==> src/rtl/fp_normalize_round_if.sv <==
// Handshake and datapath bundle for the normalise-and-round stage.
// The master side drives operands and out_ready; the slave side is the stage itself.
interface fp_normalize_round_if #(
  parameter int EXP_W = 5,
  parameter int MAN_W = 10
);
  logic                   in_valid;
  logic                   in_ready;
  logic                   in_sign;
  logic [EXP_W-1:0]       in_exp;
  logic                   in_carry;
  logic [MAN_W:0]         in_man;
  logic [2:0]             in_grs;
  logic [1:0]             in_rm;
  logic                   out_valid;
  logic                   out_ready;
  logic [EXP_W+MAN_W:0]   out_result;
  logic [3:0]             out_flags;

  modport master (
    output in_valid, in_sign, in_exp, in_carry, in_man, in_grs, in_rm, out_ready,
    input  in_ready, out_valid, out_result, out_flags
  );

  modport slave (
    input  in_valid, in_sign, in_exp, in_carry, in_man, in_grs, in_rm, out_ready,
    output in_ready, out_valid, out_result, out_flags
  );
endinterface

==> src/rtl/fp_normalize_round.sv <==
// Normalise-and-round stage for the FP adder: one right shift or left shifts, four rounding modes, flags.
// Define FPNR_FAST_NORM_EN to do the whole left normalisation in a single NORM cycle.
//
// state | meaning
// IDLE  | ready for an operand; right shift on adder carry happens at capture
// NORM  | left-shifting until the hidden bit is set or the exponent reaches 1
// ROUND | apply rounding increment, detect overflow, build result and flags
// DONE  | result held until out_ready
module fp_normalize_round #(
  parameter int EXP_W = 5,
  parameter int MAN_W = 10
) (
  input logic               clk,
  input logic               rst_n,
  fp_normalize_round_if.slave bus
);
  localparam int EW = EXP_W + 1;
  localparam int RW = EXP_W + MAN_W + 1;
  localparam logic [EXP_W-1:0] EXP_ONES = '1;

  typedef enum logic [1:0] {IDLE, NORM, ROUND, DONE} state_t;

  state_t           state, state_nx;
  logic             sign_q, sign_nx;
  logic [EW-1:0]    exp_q, exp_nx;
  logic [MAN_W:0]   man_q, man_nx;
  logic             g_q, g_nx, r_q, r_nx, s_q, s_nx;
  logic [1:0]       rm_q, rm_nx;
  logic             ez_q, ez_nx;
  logic [RW-1:0]    res_q, res_nx;
  logic [3:0]       flg_q, flg_nx;

  logic             inc, inexact, sub, ovf, to_inf;
  logic [MAN_W+1:0] sum;
  logic [EW-1:0]    e_rnd;
  logic [MAN_W-1:0] frac;
`ifdef FPNR_FAST_NORM_EN
  logic [MAN_W+2:0] nv;
  int               lz, shamt;
`endif

  always_ff @(posedge clk or negedge rst_n) begin
    if (!rst_n) begin
      state  <= IDLE;
      sign_q <= 1'b0;
      exp_q  <= '0;
      man_q  <= '0;
      g_q    <= 1'b0;
      r_q    <= 1'b0;
      s_q    <= 1'b0;
      rm_q   <= '0;
      ez_q   <= 1'b0;
      res_q  <= '0;
      flg_q  <= '0;
    end else begin
      state  <= state_nx;
      sign_q <= sign_nx;
      exp_q  <= exp_nx;
      man_q  <= man_nx;
      g_q    <= g_nx;
      r_q    <= r_nx;
      s_q    <= s_nx;
      rm_q   <= rm_nx;
      ez_q   <= ez_nx;
      res_q  <= res_nx;
      flg_q  <= flg_nx;
    end
  end

  always_comb begin
    state_nx = state;
    sign_nx  = sign_q;
    exp_nx   = exp_q;
    man_nx   = man_q;
    g_nx     = g_q;
    r_nx     = r_q;
    s_nx     = s_q;
    rm_nx    = rm_q;
    ez_nx    = ez_q;
    res_nx   = res_q;
    flg_nx   = flg_q;
    inc      = 1'b0;
    inexact  = 1'b0;
    sub      = 1'b0;
    ovf      = 1'b0;
    to_inf   = 1'b0;
    sum      = '0;
    e_rnd    = '0;
    frac     = '0;
`ifdef FPNR_FAST_NORM_EN
    nv       = '0;
    lz       = 0;
    shamt    = 0;
`endif
    case (state)
      IDLE: begin
        if (bus.in_valid) begin
          sign_nx = bus.in_sign;
          rm_nx   = bus.in_rm;
          ez_nx   = (bus.in_exp == '0);
          if (bus.in_carry) begin
            man_nx   = {1'b1, bus.in_man[MAN_W:1]};
            g_nx     = bus.in_man[0];
            r_nx     = bus.in_grs[2];
            s_nx     = bus.in_grs[1] | bus.in_grs[0];
            exp_nx   = {1'b0, bus.in_exp} + EW'(1);
            state_nx = ROUND;
          end else begin
            man_nx             = bus.in_man;
            {g_nx, r_nx, s_nx} = bus.in_grs;
            exp_nx             = {1'b0, bus.in_exp};
            if (bus.in_man == '0 && bus.in_grs == '0)
              state_nx = ROUND;
            else if (!bus.in_man[MAN_W] && bus.in_exp > EXP_W'(1))
              state_nx = NORM;
            else
              state_nx = ROUND;
          end
        end
      end
`ifdef FPNR_FAST_NORM_EN
      NORM: begin
        // guard and round shift in behind the fraction; sticky stays put
        nv = {man_q, g_q, r_q};
        lz = MAN_W + 3;
        for (int i = 0; i < MAN_W + 3; i++)
          if (nv[i]) lz = MAN_W + 2 - i;
        shamt = (lz > int'(exp_q) - 1) ? int'(exp_q) - 1 : lz;
        nv = nv << shamt;
        {man_nx, g_nx, r_nx} = nv;
        exp_nx   = exp_q - EW'(shamt);
        state_nx = ROUND;
      end
`else
      NORM: begin
        man_nx = {man_q[MAN_W-1:0], g_q};
        g_nx   = r_q;
        r_nx   = 1'b0;
        exp_nx = exp_q - EW'(1);
        if (man_nx[MAN_W] || exp_nx == EW'(1))
          state_nx = ROUND;
      end
`endif
      ROUND: begin
        inexact = g_q | r_q | s_q;
        case (rm_q)
          2'b00:   inc = g_q & (r_q | s_q | man_q[0]);
          2'b01:   inc = 1'b0;
          2'b10:   inc = !sign_q & inexact;
          default: inc = sign_q & inexact;
        endcase
        sum = {1'b0, man_q} + {{(MAN_W+1){1'b0}}, inc};
        sub = !man_q[MAN_W] || ez_q;
        if (sum[MAN_W+1]) begin
          e_rnd = exp_q + EW'(1);
          frac  = '0;
        end else if (sub) begin
          // a subnormal that rounds into the hidden bit becomes the smallest normal
          e_rnd = sum[MAN_W] ? EW'(1) : EW'(0);
          frac  = sum[MAN_W-1:0];
        end else begin
          e_rnd = exp_q;
          frac  = sum[MAN_W-1:0];
        end
        ovf = (e_rnd >= {1'b0, EXP_ONES});
        if (ovf) begin
          to_inf = (rm_q == 2'b00) || (rm_q == 2'b10 && !sign_q) || (rm_q == 2'b11 && sign_q);
          res_nx = to_inf ? {sign_q, EXP_ONES, {MAN_W{1'b0}}}
                          : {sign_q, EXP_ONES - EXP_W'(1), {MAN_W{1'b1}}};
          flg_nx = 4'b1010;
        end else begin
          res_nx = {sign_q, e_rnd[EXP_W-1:0], frac};
          flg_nx = {1'b0, (e_rnd == '0) && inexact, inexact, (e_rnd == '0) && (frac == '0)};
        end
        state_nx = DONE;
      end
      DONE: begin
        if (bus.out_ready) state_nx = IDLE;
      end
      default: state_nx = IDLE;
    endcase
  end

  assign bus.in_ready   = (state == IDLE);
  assign bus.out_valid  = (state == DONE);
  assign bus.out_result = res_q;
  assign bus.out_flags  = flg_q;
endmodule
==> src/flat_wrapper.sv <==
// flat-port wrapper written by rule: the top's interface ports become plain ports
module fp_normalize_round_flat 
#(
  parameter int EXP_W = 5,
  parameter int MAN_W = 10
)
  (clk, rst_n, bus_in_valid, bus_in_sign, bus_in_exp, bus_in_carry, bus_in_man, bus_in_grs, bus_in_rm, bus_out_ready, bus_in_ready, bus_out_valid, bus_out_result, bus_out_flags);
  fp_normalize_round_if #(.EXP_W(EXP_W), .MAN_W(MAN_W)) bus_i ();
  input logic clk;
  input logic rst_n;
  input wire logic [$bits(bus_i.in_valid)-1:0] bus_in_valid;
  input wire logic [$bits(bus_i.in_sign)-1:0] bus_in_sign;
  input wire logic [$bits(bus_i.in_exp)-1:0] bus_in_exp;
  input wire logic [$bits(bus_i.in_carry)-1:0] bus_in_carry;
  input wire logic [$bits(bus_i.in_man)-1:0] bus_in_man;
  input wire logic [$bits(bus_i.in_grs)-1:0] bus_in_grs;
  input wire logic [$bits(bus_i.in_rm)-1:0] bus_in_rm;
  input wire logic [$bits(bus_i.out_ready)-1:0] bus_out_ready;
  output wire logic [$bits(bus_i.in_ready)-1:0] bus_in_ready;
  output wire logic [$bits(bus_i.out_valid)-1:0] bus_out_valid;
  output wire logic [$bits(bus_i.out_result)-1:0] bus_out_result;
  output wire logic [$bits(bus_i.out_flags)-1:0] bus_out_flags;
  assign bus_i.in_valid = bus_in_valid;
  assign bus_i.in_sign = bus_in_sign;
  assign bus_i.in_exp = bus_in_exp;
  assign bus_i.in_carry = bus_in_carry;
  assign bus_i.in_man = bus_in_man;
  assign bus_i.in_grs = bus_in_grs;
  assign bus_i.in_rm = bus_in_rm;
  assign bus_i.out_ready = bus_out_ready;
  assign bus_in_ready = bus_i.in_ready;
  assign bus_out_valid = bus_i.out_valid;
  assign bus_out_result = bus_i.out_result;
  assign bus_out_flags = bus_i.out_flags;
  fp_normalize_round #(.EXP_W(EXP_W), .MAN_W(MAN_W)) u_core (.clk(clk), .rst_n(rst_n), .bus(bus_i));
endmodule
==> config.mk <==
export PLATFORM = ihp-sg13g2
export DESIGN_NAME = fp_normalize_round_flat
export DESIGN_NICKNAME = d
export VERILOG_FILES = /design/src/rtl/fp_normalize_round_if.sv /design/src/rtl/fp_normalize_round.sv /design/src/flat_wrapper.sv
export SDC_FILE = /design/constraint.sdc
export NUM_CORES = 1
export LEC_CHECK = 0
export ABC_CLOCK_PERIOD_IN_PS = 2300
export BUFFER_PORTS_ARGS = -buffer_cell sg13g2_buf_4
export CAP_MARGIN = 10
export CORE_MARGIN = 25
export CORE_UTILIZATION = 54
export CTS_CLUSTER_SIZE = 8
export DETAILED_ROUTE_END_ITERATION = 7
export GPL_TIMING_DRIVEN = 1
export HOLD_SLACK_MARGIN = 0.12
export PLACE_DENSITY = 0.75
export SLEW_MARGIN = 20
export SYNTH_ARGS = -nofsm -noshare
export SYNTH_HDL_FRONTEND = slang
export SYNTH_SLANG_ARGS = --single-unit
==> constraint.sdc <==
create_clock -name clk -period 2.3 [get_ports clk]
set_input_delay 0.23 -clock clk [delete_from_list [all_inputs] [get_ports clk]]
set_output_delay 0.23 -clock clk [all_outputs]
set_load 0.02 [all_outputs]
==> ihp-sg13g2_excerpts/config.mk <==
# Excerpt of ihp-sg13g2/config.mk
# The design's config.mk overrides what is set with ?=.
export DONT_USE_CELLS += \
sg13g2_lgcp_1 \
sg13g2_sighold \
sg13g2_slgcp_1 \
sg13g2_dfrbp_2
export CORE_MARGIN ?= 17.5
export PLACE_DENSITY ?= 0.65
export MIN_ROUTING_LAYER    ?= Metal2
export MAX_ROUTING_LAYER    ?= Metal5
==> ihp-sg13g2_excerpts/tech.lef <==
# Excerpt of ihp-sg13g2/lef/sg13g2_tech.lef
LAYER Metal1
  TYPE ROUTING ;
  DIRECTION HORIZONTAL ;
  PITCH 0.42 ;
  WIDTH 0.16 ;
END Metal1
LAYER Metal2
  TYPE ROUTING ;
  DIRECTION VERTICAL ;
  PITCH 0.48 ;
  WIDTH 0.20 ;
END Metal2
LAYER Metal3
  TYPE ROUTING ;
  DIRECTION HORIZONTAL ;
  PITCH 0.42 ;
  WIDTH 0.20 ;
END Metal3
LAYER Metal4
  TYPE ROUTING ;
  DIRECTION VERTICAL ;
  PITCH 0.48 ;
  WIDTH 0.20 ;
END Metal4
LAYER Metal5
  TYPE ROUTING ;
  DIRECTION HORIZONTAL ;
  PITCH 0.42 ;
  WIDTH 0.20 ;
END Metal5
# Excerpt of ihp-sg13g2/lef/sg13g2_stdcell.lef
SITE CoreSite
  CLASS CORE ;
  SIZE 0.48 BY 3.78 ;
END CoreSite
==> ihp-sg13g2_excerpts/setRC.tcl <==
# Excerpt of ihp-sg13g2/setRC.tcl
# kohm/um and pF/um, for estimates until the routed wires are extracted.
set_layer_rc -layer Metal2 -resistance 2.53519E-03 -capacitance 1.69121E-04
set_layer_rc -layer Metal3 -resistance 1.54329E-03 -capacitance 1.82832E-04
set_layer_rc -layer Metal4 -resistance 6.31424E-04 -capacitance 1.66454E-04
set_layer_rc -layer Metal5 -resistance 6.84051E-04 -capacitance 8.57431E-05
set_wire_rc -signal -resistance 2.07259E-03 -capacitance 1.73072E-04
set_wire_rc -clock -resistance 2.48603E-03 -capacitance 1.44812E-04
==> ihp-sg13g2_excerpts/cells.lib <==
/* Excerpt of the cell library that the flow read, with its values unchanged. It holds, for a
   selection of cell families, the type with the most instances after synthesis of the first run. It
   also covers part of the worst setup path after synthesis of the first run. Delay tables are given
   for some arcs of that path. The other tables are samples, cut to their first index points.
   Everything else is left out. */
/* ihp-sg13g2/lib/sg13g2_stdcell_typ_1p20V_25C.lib */
library (sg13g2_stdcell_typ_1p20V_25C) {
  delay_model : table_lookup;
  capacitive_load_unit (1,pf);
  leakage_power_unit : "1pW";
  time_unit : "1ns";
  voltage_unit : "1V";
  nom_temperature : 25;
  nom_voltage : 1.2;
  operating_conditions (sg13g2_stdcell_typ_1p20V_25C) {
    process : 1;
    temperature : 25;
    voltage : 1.2;
  }
  power_lut_template (POWER_7x7ds1) {
    variable_1 : input_transition_time;
    variable_2 : total_output_net_capacitance;
  }
  lu_table_template (TIMING_DELAY_7x7ds1) {
    variable_1 : input_net_transition;
    variable_2 : total_output_net_capacitance;
  }
  power_lut_template (passive_POWER_7x1ds1) {
    variable_1 : input_transition_time;
  }
  cell (sg13g2_dfrbpq_1) {
    area : 48.9888;
    cell_leakage_power : 510.516;
    pin (Q) {
      direction : "output";
      function : "IQ";
    }
    pin (CLK) {
      direction : "input";
      capacitance : 0.00276968;
      internal_power () {
        rise_power (passive_POWER_7x1ds1) {
          index_1 ("0.0186, 0.0966");
          values ( \
            "0.0110468, 0.0106605" \
          );
        }
      }
    }
    pin (D) {
      direction : "input";
      capacitance : 0.00141962;
    }
    pin (RESET_B) {
      direction : "input";
      capacitance : 0.00508666;
    }
    ff (IQ,IQN) {
      clear : "RESET_B'";
      clocked_on : "CLK";
      next_state : "D";
    }
  }
  cell (sg13g2_nand2_1) {
    area : 7.2576;
    cell_leakage_power : 81.2456;
    pin (Y) {
      direction : "output";
      function : "!(A*B)";
      internal_power () {
        related_pin : "B";
        rise_power (POWER_7x7ds1) {
          index_1 ("0.0186, 0.0966");
          index_2 ("0.001, 0.0234");
          values ( \
            "0.00191815, 0.00206323", \
            "0.00176814, 0.00192937" \
          );
        }
      }
    }
    pin (A) {
      direction : "input";
      capacitance : 0.00288593;
    }
    pin (B) {
      direction : "input";
      capacitance : 0.00297812;
    }
  }
  cell (sg13g2_nand4_1) {
    area : 10.8864;
    pin (Y) {
      direction : "output";
      function : "!(A*B*C*D)";
      timing () {
        related_pin : "D";
        timing_sense : negative_unate;
        timing_type : combinational;
        cell_fall (TIMING_DELAY_7x7ds1) {
          index_1 ("0.0186, 0.0966, 0.174, 0.3294, 0.6408, 1.263, 2.5074");
          index_2 ("0.001, 0.0234, 0.039, 0.0648, 0.108, 0.18, 0.3");
          values ( \
            "0.0829563, 0.26089, 0.383439, 0.585524, 0.924268, 1.4886, 2.429", \
            "0.108794, 0.289985, 0.412895, 0.615797, 0.954387, 1.51909, 2.45905", \
            "0.1265, 0.313436, 0.436884, 0.639755, 0.978807, 1.54337, 2.48389", \
            "0.15249, 0.354015, 0.480567, 0.684932, 1.02435, 1.58912, 2.53059", \
            "0.187634, 0.422377, 0.557601, 0.77073, 1.11463, 1.68012, 2.62139", \
            "0.228723, 0.531543, 0.685669, 0.918641, 1.28188, 1.86062, 2.80524", \
            "0.284925, 0.693449, 0.885356, 1.15815, 1.56272, 2.18255, 3.1595" \
          );
        }
      }
    }
    pin (A) {
      direction : "input";
      capacitance : 0.00287103;
    }
    pin (B) {
      direction : "input";
      capacitance : 0.00301034;
    }
    pin (C) {
      direction : "input";
      capacitance : 0.00302907;
    }
    pin (D) {
      direction : "input";
      capacitance : 0.00299934;
    }
  }
  cell (sg13g2_nor3_1) {
    area : 9.072;
    pin (Y) {
      direction : "output";
      function : "!(A+B+C)";
      timing () {
        related_pin : "B";
        timing_sense : negative_unate;
        timing_type : combinational;
        cell_rise (TIMING_DELAY_7x7ds1) {
          index_1 ("0.0186, 0.0966, 0.174, 0.3294, 0.6408, 1.263, 2.5074");
          index_2 ("0.001, 0.0234, 0.039, 0.0648, 0.108, 0.18, 0.3");
          values ( \
            "0.0713288, 0.270165, 0.406929, 0.632144, 1.00944, 1.63824, 2.68612", \
            "0.0964829, 0.298894, 0.436026, 0.66196, 1.03993, 1.66866, 2.71678", \
            "0.112423, 0.325133, 0.462346, 0.688677, 1.06671, 1.69619, 2.74478", \
            "0.133441, 0.375226, 0.51581, 0.743072, 1.12124, 1.75103, 2.80035", \
            "0.161297, 0.45986, 0.614888, 0.851935, 1.23404, 1.86441, 2.91316", \
            "0.203621, 0.587076, 0.772111, 1.03961, 1.44614, 2.08793, 3.13766", \
            "0.268895, 0.768212, 1.00489, 1.33168, 1.80298, 2.50073, 3.58586" \
          );
        }
      }
    }
    pin (A) {
      direction : "input";
      capacitance : 0.00301098;
    }
    pin (B) {
      direction : "input";
      capacitance : 0.00302226;
    }
    pin (C) {
      direction : "input";
      capacitance : 0.00289876;
    }
  }
  cell (sg13g2_o21ai_1) {
    area : 9.072;
    cell_leakage_power : 126.64;
    pin (Y) {
      direction : "output";
      function : "!((A1+A2)*B1)";
    }
    pin (A1) {
      direction : "input";
      capacitance : 0.00337155;
    }
    pin (A2) {
      direction : "input";
      capacitance : 0.0033406;
    }
    pin (B1) {
      direction : "input";
      capacitance : 0.00320963;
    }
  }
}
; ---- The excerpt's cells in the synthesized netlist of the first run
[synth_cells_by_type]
columns = cell_type, n, total_area_um2
row1 = nand2_1, 48, 348.4
row2 = dfrbpq_1, 46, 2253.5
row3 = o21ai_1, 28, 254.0
row4 = nand4_1, 11, 119.8
row5 = nor3_1, 8, 72.6
row6 = types not in the excerpt (28), 206, 2309.1
row7 = total, 347, 5357.2

; ---- Worst setup path after synthesis of the first run, arc by arc
; No wires, ideal clock.
[synth_path_start]
path_type = register -> register
launch_clock_arrival_ns = 0.0000
[synth_arcs]
columns = cell_type, arc, edges, input_slew_ns, fanout, load_pF, arc_delay_ns
row1 = dfrbpq_1, CLK->Q, rise->rise, 0.0000, 1, 0.0087, 0.1698
row2 = buf_8, A->X, rise->rise, 0.0467, 9, 0.0289, 0.0805
row3 = and3_1, C->X, rise->rise, 0.0291, 2, 0.0062, 0.1244
row4 = nand4_1, D->Y, rise->fall, 0.0456, 5, 0.0202, 0.2452
row5 = a21oi_2, A1->Y, fall->rise, 0.2517, 2, 0.0086, 0.1167
row6 = mux2_2, S->X, rise->fall, 0.0784, 4, 0.0107, 0.2023
row7 = and2_1, B->X, fall->fall, 0.0487, 3, 0.0090, 0.0956
row8 = nor3_1, B->Y, fall->rise, 0.0391, 5, 0.0147, 0.1998
row9 = a221oi_1, C1->Y, rise->fall, 0.2235, 1, 0.0014, 0.0715
[synth_path_end]
t_arrival_ns = 1.3058
t_required_ns = 2.1645
slack_ns = 0.8587

==> results of run 1 <==
[layout by cell type, fill, tap and decap left out, types with 2 or more instances in the layout]
| cell type | synthesis | final |
|---|---|---|
| mux2_1 | 18 | 18 |
| nor4_1 | 7 | 7 |
| xor2_1 | 3 | 3 |
| a221oi_1 | 8 | 8 |
| a22oi_1 | 18 | 18 |
| nand2b_1 | 7 | 7 |
| nor2_1 | 18 | 18 |
| and3_1 | 3 | 3 |
| nand2_1 | 48 | 48 |
| dfrbpq_1 | 46 | 46 |
| buf_4 | 1 | 57 |
| nand4_1 | 11 | 11 |
| a21oi_1 | 23 | 23 |
| a21o_1 | 8 | 8 |
| a21oi_2 | 2 | 2 |
| nor3_1 | 8 | 8 |
| nand3_1 | 16 | 16 |
| xnor2_1 | 10 | 10 |
| nor2b_1 | 5 | 5 |
| and2_1 | 3 | 3 |
| or2_1 | 4 | 4 |
| nand3b_1 | 5 | 5 |
| buf_1 | 12 | 29 |
| or4_1 | 2 | 2 |
| o21ai_1 | 28 | 28 |
| mux2_2 | 3 | 3 |
| inv_1 | 18 | 20 |
[metal layers]
layer   vias up  wire (µm)  track usage (%)  part of all wire (%)
Metal2     1217       5240             16.5                    51
Metal1     1414          -                -                     -
Metal4        0        221                0                   2.2
Metal3       43       4780             10.5                    47
Metal5        -          0                0                     0
[report_power, final]
part | switching (W) | internal, W
Combinational | 0.000715 | 0.000579
Clock | 0.000156 | 0.000146
Sequential | 0.000216 | 0.00155
Total | 0.00109 | 0.00228
[worst paths after layout]
| kind | slack, ns | end | depth (start not counted) |
|---|---|---|---|
| setup reg to reg | 0.57 | u_core.bus.out_result[5]$_DFFE_PN0P_ | 8 |
| max in group asynchronous | 1.56 | u_core.bus.out_result[6]$_DFFE_PN0P_ | 3 |
| hold / removal | 0.18 | u_core.state[1]$_DFFE_PN0P_ | 2 |
| setup / recovery | 0.57 | u_core.bus.out_result[5]$_DFFE_PN0P_ | 8 |
| min in group asynchronous | 0.21 | u_core.state[1]$_DFFE_PN0P_ | 1 |
| hold reg to reg | 0.29 | u_core.bus.out_flags[2]$_DFFE_PN0P_ | 2 |
[cells by family (layout without fill, tap and decap cells)]
| logic type | after synthesis | count (layout) | share of synthesized area (%) |
|---|---|---|---|
| AOI/OAI and AO/OA | 87 | 87 | 16.9 |
| and+or+nand+nor | 142 | 142 | 23.5 |
| buffers and inverters | 38 | 106 | 6.81 |
| muxes | 21 | 21 | 7.21 |
| xor gates and xnor gates | 13 | 13 | 3.52 |
| DFF | 46 | 46 | 42.1 |
[stage by stage]
| stage | power (W) | util, % | instances | area, µm² | worst slack (ns) |
|---|---|---|---|---|---|
| 5_1_grt | 0.00359 | 65.7 | 415 | 6140 | 0.435 |
| 3_3_place_gp | 0.00305 | 64.2 | 404 | 6000 | 0.687 |
| 2_1_floorplan | 0.00269 | - | 347 | 5360 | 0.859 |
| 6_report | 0.00337 | 65.7 | 415 | 6140 | 0.574 |
| 3_5_place_dp | 0.00308 | 64.2 | 404 | 6000 | 0.609 |
| 4_1_cts | 0.00338 | 65.7 | 415 | 6140 | 0.601 |
[sequential cells by signal (all words and copies together) (netlist names)]
| register | count |
|---|---|
| u_core.bus.out_result | 16 |
| u_core.man_q | 11 |
| u_core.exp_q | 6 |
| u_core.bus.out_flags | 4 |
| u_core.rm_q | 2 |
| u_core.state | 2 |
| u_core.ez_q | 1 |
| u_core.g_q | 1 |
| u_core.r_q | 1 |
| u_core.s_q | 1 |
| u_core.sign_q | 1 |
[cell type report]
class / count / area, µm² / share of cell area, %
Multi-Input combinational cell: 263 / 2740 / 44.6
Sequential cell: 46 / 2250 / 36.7
Timing Repair Buffer: 77 / 907 / 14.8
Clock buffer: 9 / 131 / 2.13
Inverter: 18 / 98.0 / 1.60
Clock inverter: 2 / 10.9 / 0.177
==> summary.txt, run 1 <==
Worst setup path
  – CP max-delay cell: nand4_1
  – Worst path buffer plus inverter count: 1
  – Max FO, Critical Path: 5
  – CP Cell Sequence: buf_1 > and3_1 > nand4_1 > a21oi_2 > mux2_2 > and2_1 > nor3_1 > a221oi_1
  – CP delay by family, top: simple AND/OR/NAND/NOR gates
  – Type of origin of the critical path: flip-flop
  – Data required time at the worst endpoint: 2.39 ns
  – Max stage delay on crit path: 0.28 ns
  – Setup crit end kind: flip-flop
  – Worst reg2reg startpoint: u_core.man_q[0]$_DFFE_PN0P_
  – Worst Path Class, Setup: reg -> reg
  – Critical path arrival: 1.81 ns
  – CP startpoint: u_core.man_q[0]$_DFFE_PN0P_

GRT
  – Largest net degree at the start of global routing: 9
  – First-pass GRT wire length: 16,800 µm
  – Number of global-route vias before repair: 2,699
  – Number of antenna violations at the first check in global routing: 0
  – Total gr overflow: 0
  – Gr usage total: 6.59%

CTS
  – H-tree levels: 3
  – Clock root buffer: buf_4
  – Post-cts hold buffer count: 0
  – CTS resizes: 0
  – CTS Buf Count: 9
  – Clock Latency Late Sink: 0.22 ns
  – CTS Buffer Depth: 2
  – TritonCTS clock tree: done
  – Clk pin slew, worst setup/hold paths: 0.04 ns
  – # clock sinks: 46
  – Post-CTS Setup Repair Bufs: 0

Final layout
  – Area growth syn-to-layout: 14.6%
  – # nets final: 442
  – FILL cells: 498
  – ANT cells: 0
  – Fraction of layout cells with a size suffix above 1: 15.7%

Synthesis
  – Post-synth top cells: nand2_1, dfrbpq_1, o21ai_1
  – Syn Inst Count: 347
  – Syn nets: 374
  – Cell with the most instances after synthesis: nand2_1
  – Seq/Total Area, Yosys: 42.1%
  – Mapped Area: 0.00536 mm²
  – Unique masters post-synth: 33
  – Yosys Warn Count: 1
  – Top_reg_cell synth: dfrbpq_1
  – Synth top area cells: dfrbpq_1, nand2_1, mux2_1
  – Yosys reg bits: 46
  – Area leader, netlist: dfrbpq_1
  – Yosys top cell area share: 42.1%
  – Mean Syn Cell Area: 15.4 µm²

Timing
  – Rel. slew slack: 88.2%
  – Hold slack: 0.176 ns
  – Slew Limit Fails: 0
  – FMAX: 0.580 GHz
  – RSZ-0062 raised after global routing: no
  – Final worst path period need: 1.73 ns
  – Final worst-path cycle share: 75.0%
  – # setup viols final: 0
  – Pins over their fanout limit: 0
  – Fin. Hold Viols: 0
  – Worst Tran Pin Value: 0.295 ns
  – Worst Skew: 0.00359 ns
  – Total negative slack: 0 ns

Power and ir drop
  – Peak VDD IR: 5.15 mV
  – PD cells: 548 mW/mm²
  – Leakage: 231 nW

Place
  – Detailed placement HPWL: 8420 µm
  – RePlAce Congestion: 0.501
  – Count of buffers from port buffering: 48

Route
  – Routed Antenna Nets: 0
  – Wirelength per Cell: 24.7 µm
  – Pre-Repair DR Iteration Count: 4
  – Routed vias/inst: 6.44
  – DRC: 0
  – Total Wirelength: 10,200 µm
  – Via Count: 2,674
  – Initial DRC count: 200

Status
  – Status: complete, no violations

Floorplan
  – IO Pins: 49
  – Core box area: 0.00934 mm²
  – Height of the chip: 150 µm
  – Die area: 0.0224 mm²
  – Initial Utilization: 57.3%
  – Die W: 150 µm
  – Core Rows: 25
  – Tap Count: 0

Min path
  – Hold Crit Class: in -> reg
  – Worst Hold Launch: bus_out_ready

Job
  – Max cap viols: 0
Note: power is estimated with default switching activity, not from simulation.
==> run 2: changes to the inputs <==
--- a/config.mk
+++ b/config.mk
@@ -5,16 +5,16 @@
 export SDC_FILE = /design/constraint.sdc
 export NUM_CORES = 1
 export LEC_CHECK = 0
-export ABC_CLOCK_PERIOD_IN_PS = 2300
+export ABC_CLOCK_PERIOD_IN_PS = 1450
 export BUFFER_PORTS_ARGS = -buffer_cell sg13g2_buf_4
 export CAP_MARGIN = 10
 export CORE_MARGIN = 25
-export CORE_UTILIZATION = 54
+export CORE_UTILIZATION = 52
 export CTS_CLUSTER_SIZE = 8
 export DETAILED_ROUTE_END_ITERATION = 7
 export GPL_TIMING_DRIVEN = 1
 export HOLD_SLACK_MARGIN = 0.12
-export PLACE_DENSITY = 0.75
+export PLACE_DENSITY = 0.76
 export SLEW_MARGIN = 20
 export SYNTH_ARGS = -nofsm -noshare
 export SYNTH_HDL_FRONTEND = slang
==> constraint.sdc (replaced) <==
create_clock -name clk -period 1.45 [get_ports clk]
set_input_delay 0.145 -clock clk [delete_from_list [all_inputs] [get_ports clk]]
set_output_delay 0.145 -clock clk [all_outputs]
set_load 0.02 [all_outputs]
==> run 2 against run 1 <==
Clock power is 66% higher; register-to-register slack lost 0.51 ns; non-clock buffer count rose by 37; utilization up 0.37 points; cell count increased by 8.9%; first-iteration DRC count fell by 28%; combinational power increased by 79%; critical path type unchanged; largest power group unchanged.
==> summary.txt, run 2 (same netlist as run 1, synthesis figures left out) <==
Status
  – Status: complete, no violations

Worst setup path
  – Crit. path cell count: 8
  – CP max-delay cell: a221oi_1
  – Critical path arrival: 1.48 ns
  – Max FO, Critical Path: 3
  – CP delay by family, top: simple AND/OR/NAND/NOR gates
  – Reg2Reg Depth: 8
  – Data required time at the worst endpoint: 1.55 ns
  – Setup crit end kind: flip-flop
  – CP Cell Sequence: or3_1 > nand4_1 > buf_2 > a21o_1 > nand2_1 > a221oi_1 > nand3b_1 > o21ai_1
  – Max stage delay on crit path: 0.21 ns
  – Worst Path Class, Setup: reg -> reg
  – Worst path buffer plus inverter count: 1
  – Type of origin of the critical path: flip-flop

Final layout
  – Max FFs per register: 16
  – Commonest non-fill, non-tap cells in the layout: buf_4, buf_1, nand2_1, dfrbpq_1, o21ai_1
  – # nets final: 479
  – Commonest non-fill, non-tap cell in the layout: buf_4
  – ANT cells: 0
  – Area growth syn-to-layout: 22.2%
  – Cell Count, Final, Fillers Out: 452
  – Fraction of layout cells with a size suffix above 1: 18.4%
  – Final Core Density: 66.1%

GRT
  – First-pass GRT wire length: 17,400 µm
  – Gr usage total: 6.54%
  – Number of global-route vias before repair: 2,716
  – Largest net degree at the start of global routing: 9
  – Number of antenna violations at the first check in global routing: 0
  – Total gr overflow: 0

Floorplan
  – Initial Utilization: 54.1%
  – Height of the chip: 152 µm
  – Die area: 0.0230 mm²
  – Core Rows: 26
  – Die W: 152 µm
  – IO Pins: 49
  – Core box area: 0.00991 mm²
  – Tap Count: 0

Route
  – Initial DRC count: 144
  – Routed Antenna Nets: 0
  – Total Wirelength: 11,100 µm
  – Routed vias/inst: 6.24
  – Wirelength per Cell: 24.5 µm
  – Pre-Repair DR Iteration Count: 4
  – Via Count: 2,819
  – DRC: 0

Power and ir drop
  – Peak VDD IR: 7.05 mV
  – Leakage: 250 nW
  – Comb pwr share: 41.7%
  – Seq pwr share: 49.2%
  – Clock power share: 9.1%
  – Pint: 0.00374 W
  – PD cells: 845 mW/mm²
  – Switch Pwr: 0.00179 W
  – Net Sw Frac: 32.4%

Min path
  – Hold Crit Class: in -> reg
  – WHS Path Cells: 3

Timing
  – Worst Skew: 0.00481 ns
  – Pins over their fanout limit: 0
  – Final worst-path cycle share: 95.3%
  – RSZ-0062 raised after global routing: no
  – Slew Limit Fails: 0
  – FMAX: 0.724 GHz
  – Final worst path period need: 1.38 ns
  – Worst Tran Pin Value: 0.258 ns
  – Fin. Hold Viols: 0
  – Rel. slew slack: 89.7%
  – # setup viols final: 0

Place
  – Detailed placement HPWL: 8960 µm
  – RePlAce Congestion: 0.516
  – Count of buffers from port buffering: 48
  – Placed insts: 426

Job
  – Max cap viols: 0

CTS
  – Clk pin slew, worst setup/hold paths: 0.05 ns
  – # clock sinks: 46
  – TritonCTS clock tree: done
  – H-tree levels: 3
  – Clock Latency Late Sink: 0.23 ns
  – CTS Buf Count: 9
  – CTS Buffer Depth: 2
  – Clock root buffer: buf_4
## run 2: area by class of cell
| type | instances | area [µm²] |
|---|---|---|
| multi-input cells | 263 | 2760 |
| clock buffers | 9 | 131 |
| clock inverters | 2 | 10.9 |
| repair buffers | 114 | 1290 |
| flip-flops and latches | 46 | 2260 |
| inverters | 18 | 98.0 |
| fillers | 508 | 3360 |
## run 2: per-layer routing
metal   vias up  wire (µm)  GRT usage, %
Metal1     1493          -             -
Metal2     1249       5740          16.4
Metal3       74       4920          10.4
Metal4        3        393             0
Metal5        -         26             0
## run 2: per-stage QoR
stage                      TNS, ns  power (W)  hold slack (ns)  area [µm²]  worst slack, ns
final                            0    0.00553            0.153        6550           0.0688
after global routing             0    0.00592            0.132        6550         0.000213
after CTS                        0    0.00551            0.123        6430           0.0277
after detailed placement  -0.00714    0.00499            0.283        6180         -0.00714
after global placement           0    0.00493            0.282        6170           0.0555
after floorplan                  0    0.00426            0.217        5360          0.00871
## run 2: final timing paths
path / slack, ns / from / to
max in group asynchronous: 0.39 / rst_n / u_core.exp_q[1]$_DFFE_PN0P_
min in group asynchronous: 0.51 / rst_n / u_core.state[1]$_DFFE_PN0P_
setup / recovery: 0.07 / u_core.s_q$_DFFE_PN0P_ / u_core.bus.out_flags[2]$_DFFE_PN0P_
hold / removal: 0.15 / bus_in_grs[2] / u_core.r_q$_DFFE_PN0P_
setup reg to reg: 0.07 / u_core.s_q$_DFFE_PN0P_ / u_core.bus.out_flags[2]$_DFFE_PN0P_
hold reg to reg: 0.29 / u_core.bus.out_flags[0]$_DFFE_PN0P_ / u_core.bus.out_flags[0]$_DFFE_PN0P_
## run 2: repair_timing
item / 4_1_cts / 5_1_grt
hold buffers: 6 / 1
gates resized for setup: 2 / 11
cloned: 0 / 0
pin swaps: 0 / 8
setup buffers: 0 / 8
endpoints found under the setup margin: 3 / 16
endpoints found under the hold margin: 6 / 6
## run 2: tightest hold or removal path, cell delays in order
cell and delay, ns:
buf_4 0.06, a21oi_1 0.09, o21ai_1 0.06
## run 2: power by group through the flow
stage          sequential [W]  combinational (W)  clock, W
6_report              0.00272            0.00231  0.000501
3_3_place_gp          0.00272            0.00222         0
5_1_grt               0.00278            0.00256  0.000575
2_1_floorplan         0.00283            0.00143         0
4_1_cts               0.00272            0.00228  0.000520
3_5_place_dp          0.00274            0.00225         0
==> run 3: changes to the inputs <==
--- a/config.mk
+++ b/config.mk
@@ -5,16 +5,16 @@
 export SDC_FILE = /design/constraint.sdc
 export NUM_CORES = 1
 export LEC_CHECK = 0
-export ABC_CLOCK_PERIOD_IN_PS = 1450
+export ABC_CLOCK_PERIOD_IN_PS = 1800
 export BUFFER_PORTS_ARGS = -buffer_cell sg13g2_buf_4
 export CAP_MARGIN = 10
 export CORE_MARGIN = 25
-export CORE_UTILIZATION = 52
+export CORE_UTILIZATION = 54
 export CTS_CLUSTER_SIZE = 8
 export DETAILED_ROUTE_END_ITERATION = 7
 export GPL_TIMING_DRIVEN = 1
 export HOLD_SLACK_MARGIN = 0.12
-export PLACE_DENSITY = 0.76
+export PLACE_DENSITY = 0.75
 export SLEW_MARGIN = 20
 export SYNTH_ARGS = -nofsm -noshare
 export SYNTH_HDL_FRONTEND = slang
==> constraint.sdc (replaced) <==
create_clock -name clk -period 1.8 [get_ports clk]
set_input_delay 0.18 -clock clk [delete_from_list [all_inputs] [get_ports clk]]
set_output_delay 0.18 -clock clk [all_outputs]
set_load 0.02 [all_outputs]
==> run 3 against run 2 <==
Global-route usage grew 0.33 points; clock power shrank 20%; register-to-register slack gained 0.11 ns; die area shrank 2.5%; via count shrank 2.7%; cell count shrank 7.7%; maximum frequency shrank 15%; first-iteration DRC count grew 51%; sequential share of layout area grew 2.0 points; critical endpoint is now u_core.bus.out_result[2]$_DFFE_PN0P_; largest cell class unchanged; largest power group unchanged.
==> summary.txt, run 3 (same netlist as run 1, synthesis figures left out) <==
CTS
  – Clock root buffer: buf_4
  – TritonCTS clock tree: done
  – CTS Buf Count: 9
  – # clock sinks: 46
  – CTS Buffer Depth: 2
  – H-tree levels: 3
  – Clock Latency Late Sink: 0.23 ns
  – Clk pin slew, worst setup/hold paths: 0.05 ns

Power and ir drop
  – PD cells: 704 mW/mm²
  – Leakage: 234 nW
  – Peak VDD IR: 9.27 mV

GRT
  – Global routing usage on Metal4: 0.0624%
  – Largest net degree at the start of global routing: 9
  – Metal3 Use GR: 11.4%
  – Number of antenna violations at the first check in global routing: 0
  – Most Crowded Layer GR: Metal2
  – Gr usage total: 6.86%
  – First-pass GRT wire length: 17,500 µm
  – Number of global-route vias before repair: 2,843
  – Total gr overflow: 0
  – Metal2 usage: 16.6%

Route
  – Total Wirelength: 10,900 µm
  – Routed vias/inst: 6.58
  – Routed Antenna Nets: 0
  – Initial DRC count: 218
  – Wirelength per Cell: 26.0 µm
  – Pre-Repair DR Iteration Count: 4
  – DRC: 0
  – Via Count: 2,744

Floorplan
  – Core Rows: 25
  – Initial Utilization: 57.3%
  – Height of the chip: 150 µm
  – Die W: 150 µm
  – Core box area: 0.00934 mm²
  – Die area: 0.0224 mm²
  – Tap Count: 0
  – IO Pins: 49

Timing
  – Pins over their fanout limit: 0
  – Final worst-path cycle share: 90.1%
  – Hold slack: 0.145 ns
  – Final WS setup: 0.178 ns
  – # setup viols final: 0
  – Rel. slew slack: 87.7%
  – RSZ-0062 raised after global routing: no
  – Worst Skew: 0.00680 ns
  – Total negative slack: 0 ns
  – Fin. Hold Viols: 0
  – Final worst path period need: 1.62 ns
  – FMAX: 0.617 GHz
  – Worst Tran Pin Value: 0.308 ns
  – Slew Limit Fails: 0

Min path
  – Hold Crit Class: in -> reg

Worst setup path
  – Critical path arrival: 1.71 ns
  – Worst Path Class, Setup: reg -> reg
  – CP Cell Sequence: and3_1 > nand4_1 > a21oi_2 > mux2_2 > and2_1 > nor3_1 > a221oi_1
  – Max FO, Critical Path: 7
  – CP max-delay cell: nand4_1
  – Type of origin of the critical path: flip-flop
  – Data required time at the worst endpoint: 1.89 ns
  – Setup crit end kind: flip-flop
  – Max stage delay on crit path: 0.28 ns

Final layout
  – Commonest non-fill, non-tap cells in the layout: buf_4, nand2_1, dfrbpq_1, buf_1, o21ai_1
  – Max FFs per register: 16
  – # nets final: 444
  – Fraction of layout cells with a size suffix above 1: 15.8%
  – Area growth syn-to-layout: 15.1%
  – Commonest non-fill, non-tap cell in the layout: buf_4
  – ANT cells: 0

Place
  – Count of buffers from port buffering: 48
  – DP Worst Slack: 0.221 ns
  – RePlAce Congestion: 0.501
  – Detailed placement HPWL: 8830 µm

Job
  – Max cap viols: 0

Status
  – Status: complete, no violations
-- run 3: power by group --
| group | switching, W | internal (W) | total, W |
|---|---|---|---|
| registers | 0.000267 | 0.00199 | 0.00225 |
| logic | 0.000936 | 0.000747 | 0.00168 |
| clock network | 0.000215 | 0.000187 | 0.000402 |
| total | 0.00142 | 0.00292 | 0.00434 |
-- run 3: metal layers --
metal | part of all wire (%) | wire length [µm] | vias to the layer above
Metal5 | 0 | 0 | -
Metal4 | 3.2 | 342 | 0
Metal3 | 47 | 5150 | 57
Metal2 | 49 | 5360 | 1265
Metal1 | - | - | 1422
-- run 3: area by class of cell --
class	instances	area, µm²
clock buffer	9	131
clock inverter	2	10.9
fill	482	3180
inverter	18	98.0
multi-input combinational	263	2740
sequential	46	2250
timing repair buffer	79	933
-- run 3: timing repair --
item / CTS / global route
setup buffers: 0 / 0
gates resized for setup: 0 / 0
hold buffers: 0 / 1
hold endpoints to repair: 0 / 1
-- run 3: through the flow --
stage | power, W | instances | utilization (%) | instance area (µm²)
after floorplan | 0.00343 | 347 | - | 5360
after global placement | 0.00391 | 405 | 64.3 | 6010
after detailed placement | 0.00396 | 405 | 64.3 | 6010
after CTS | 0.00436 | 416 | 65.8 | 6150
after global routing | 0.00463 | 417 | 66.0 | 6170
final | 0.00434 | 417 | 66.0 | 6170
-- run 3: worst paths after layout --
path                       cells after the start                                   end                                 from  slack, ns
min reg2reg                                    2   u_core.bus.out_flags[0]$_DFFE_PN0P_  u_core.bus.out_flags[0]$_DFFE_PN0P_       0.29
min in group asynchronous                      1           u_core.state[1]$_DFFE_PN0P_                                rst_n       0.17
min                                            3                u_core.s_q$_DFFE_PN0P_                        bus_in_grs[0]       0.14
max reg2reg                                    7  u_core.bus.out_result[2]$_DFFE_PN0P_          u_core.man_q[1]$_DFFE_PN0P_       0.18
max                                            7  u_core.bus.out_result[2]$_DFFE_PN0P_          u_core.man_q[1]$_DFFE_PN0P_       0.18
max in group asynchronous                      3           u_core.exp_q[5]$_DFFE_PN0P_                                rst_n       1.11
-- run 3: worst max-delay path, delay by kind of cell (launching register included) --
family,cells,cell delay [ns]
and+or+nand+nor,4,0.80
DFF,1,0.26
AOI/OAI and AO/OA,2,0.22
muxes,1,0.21
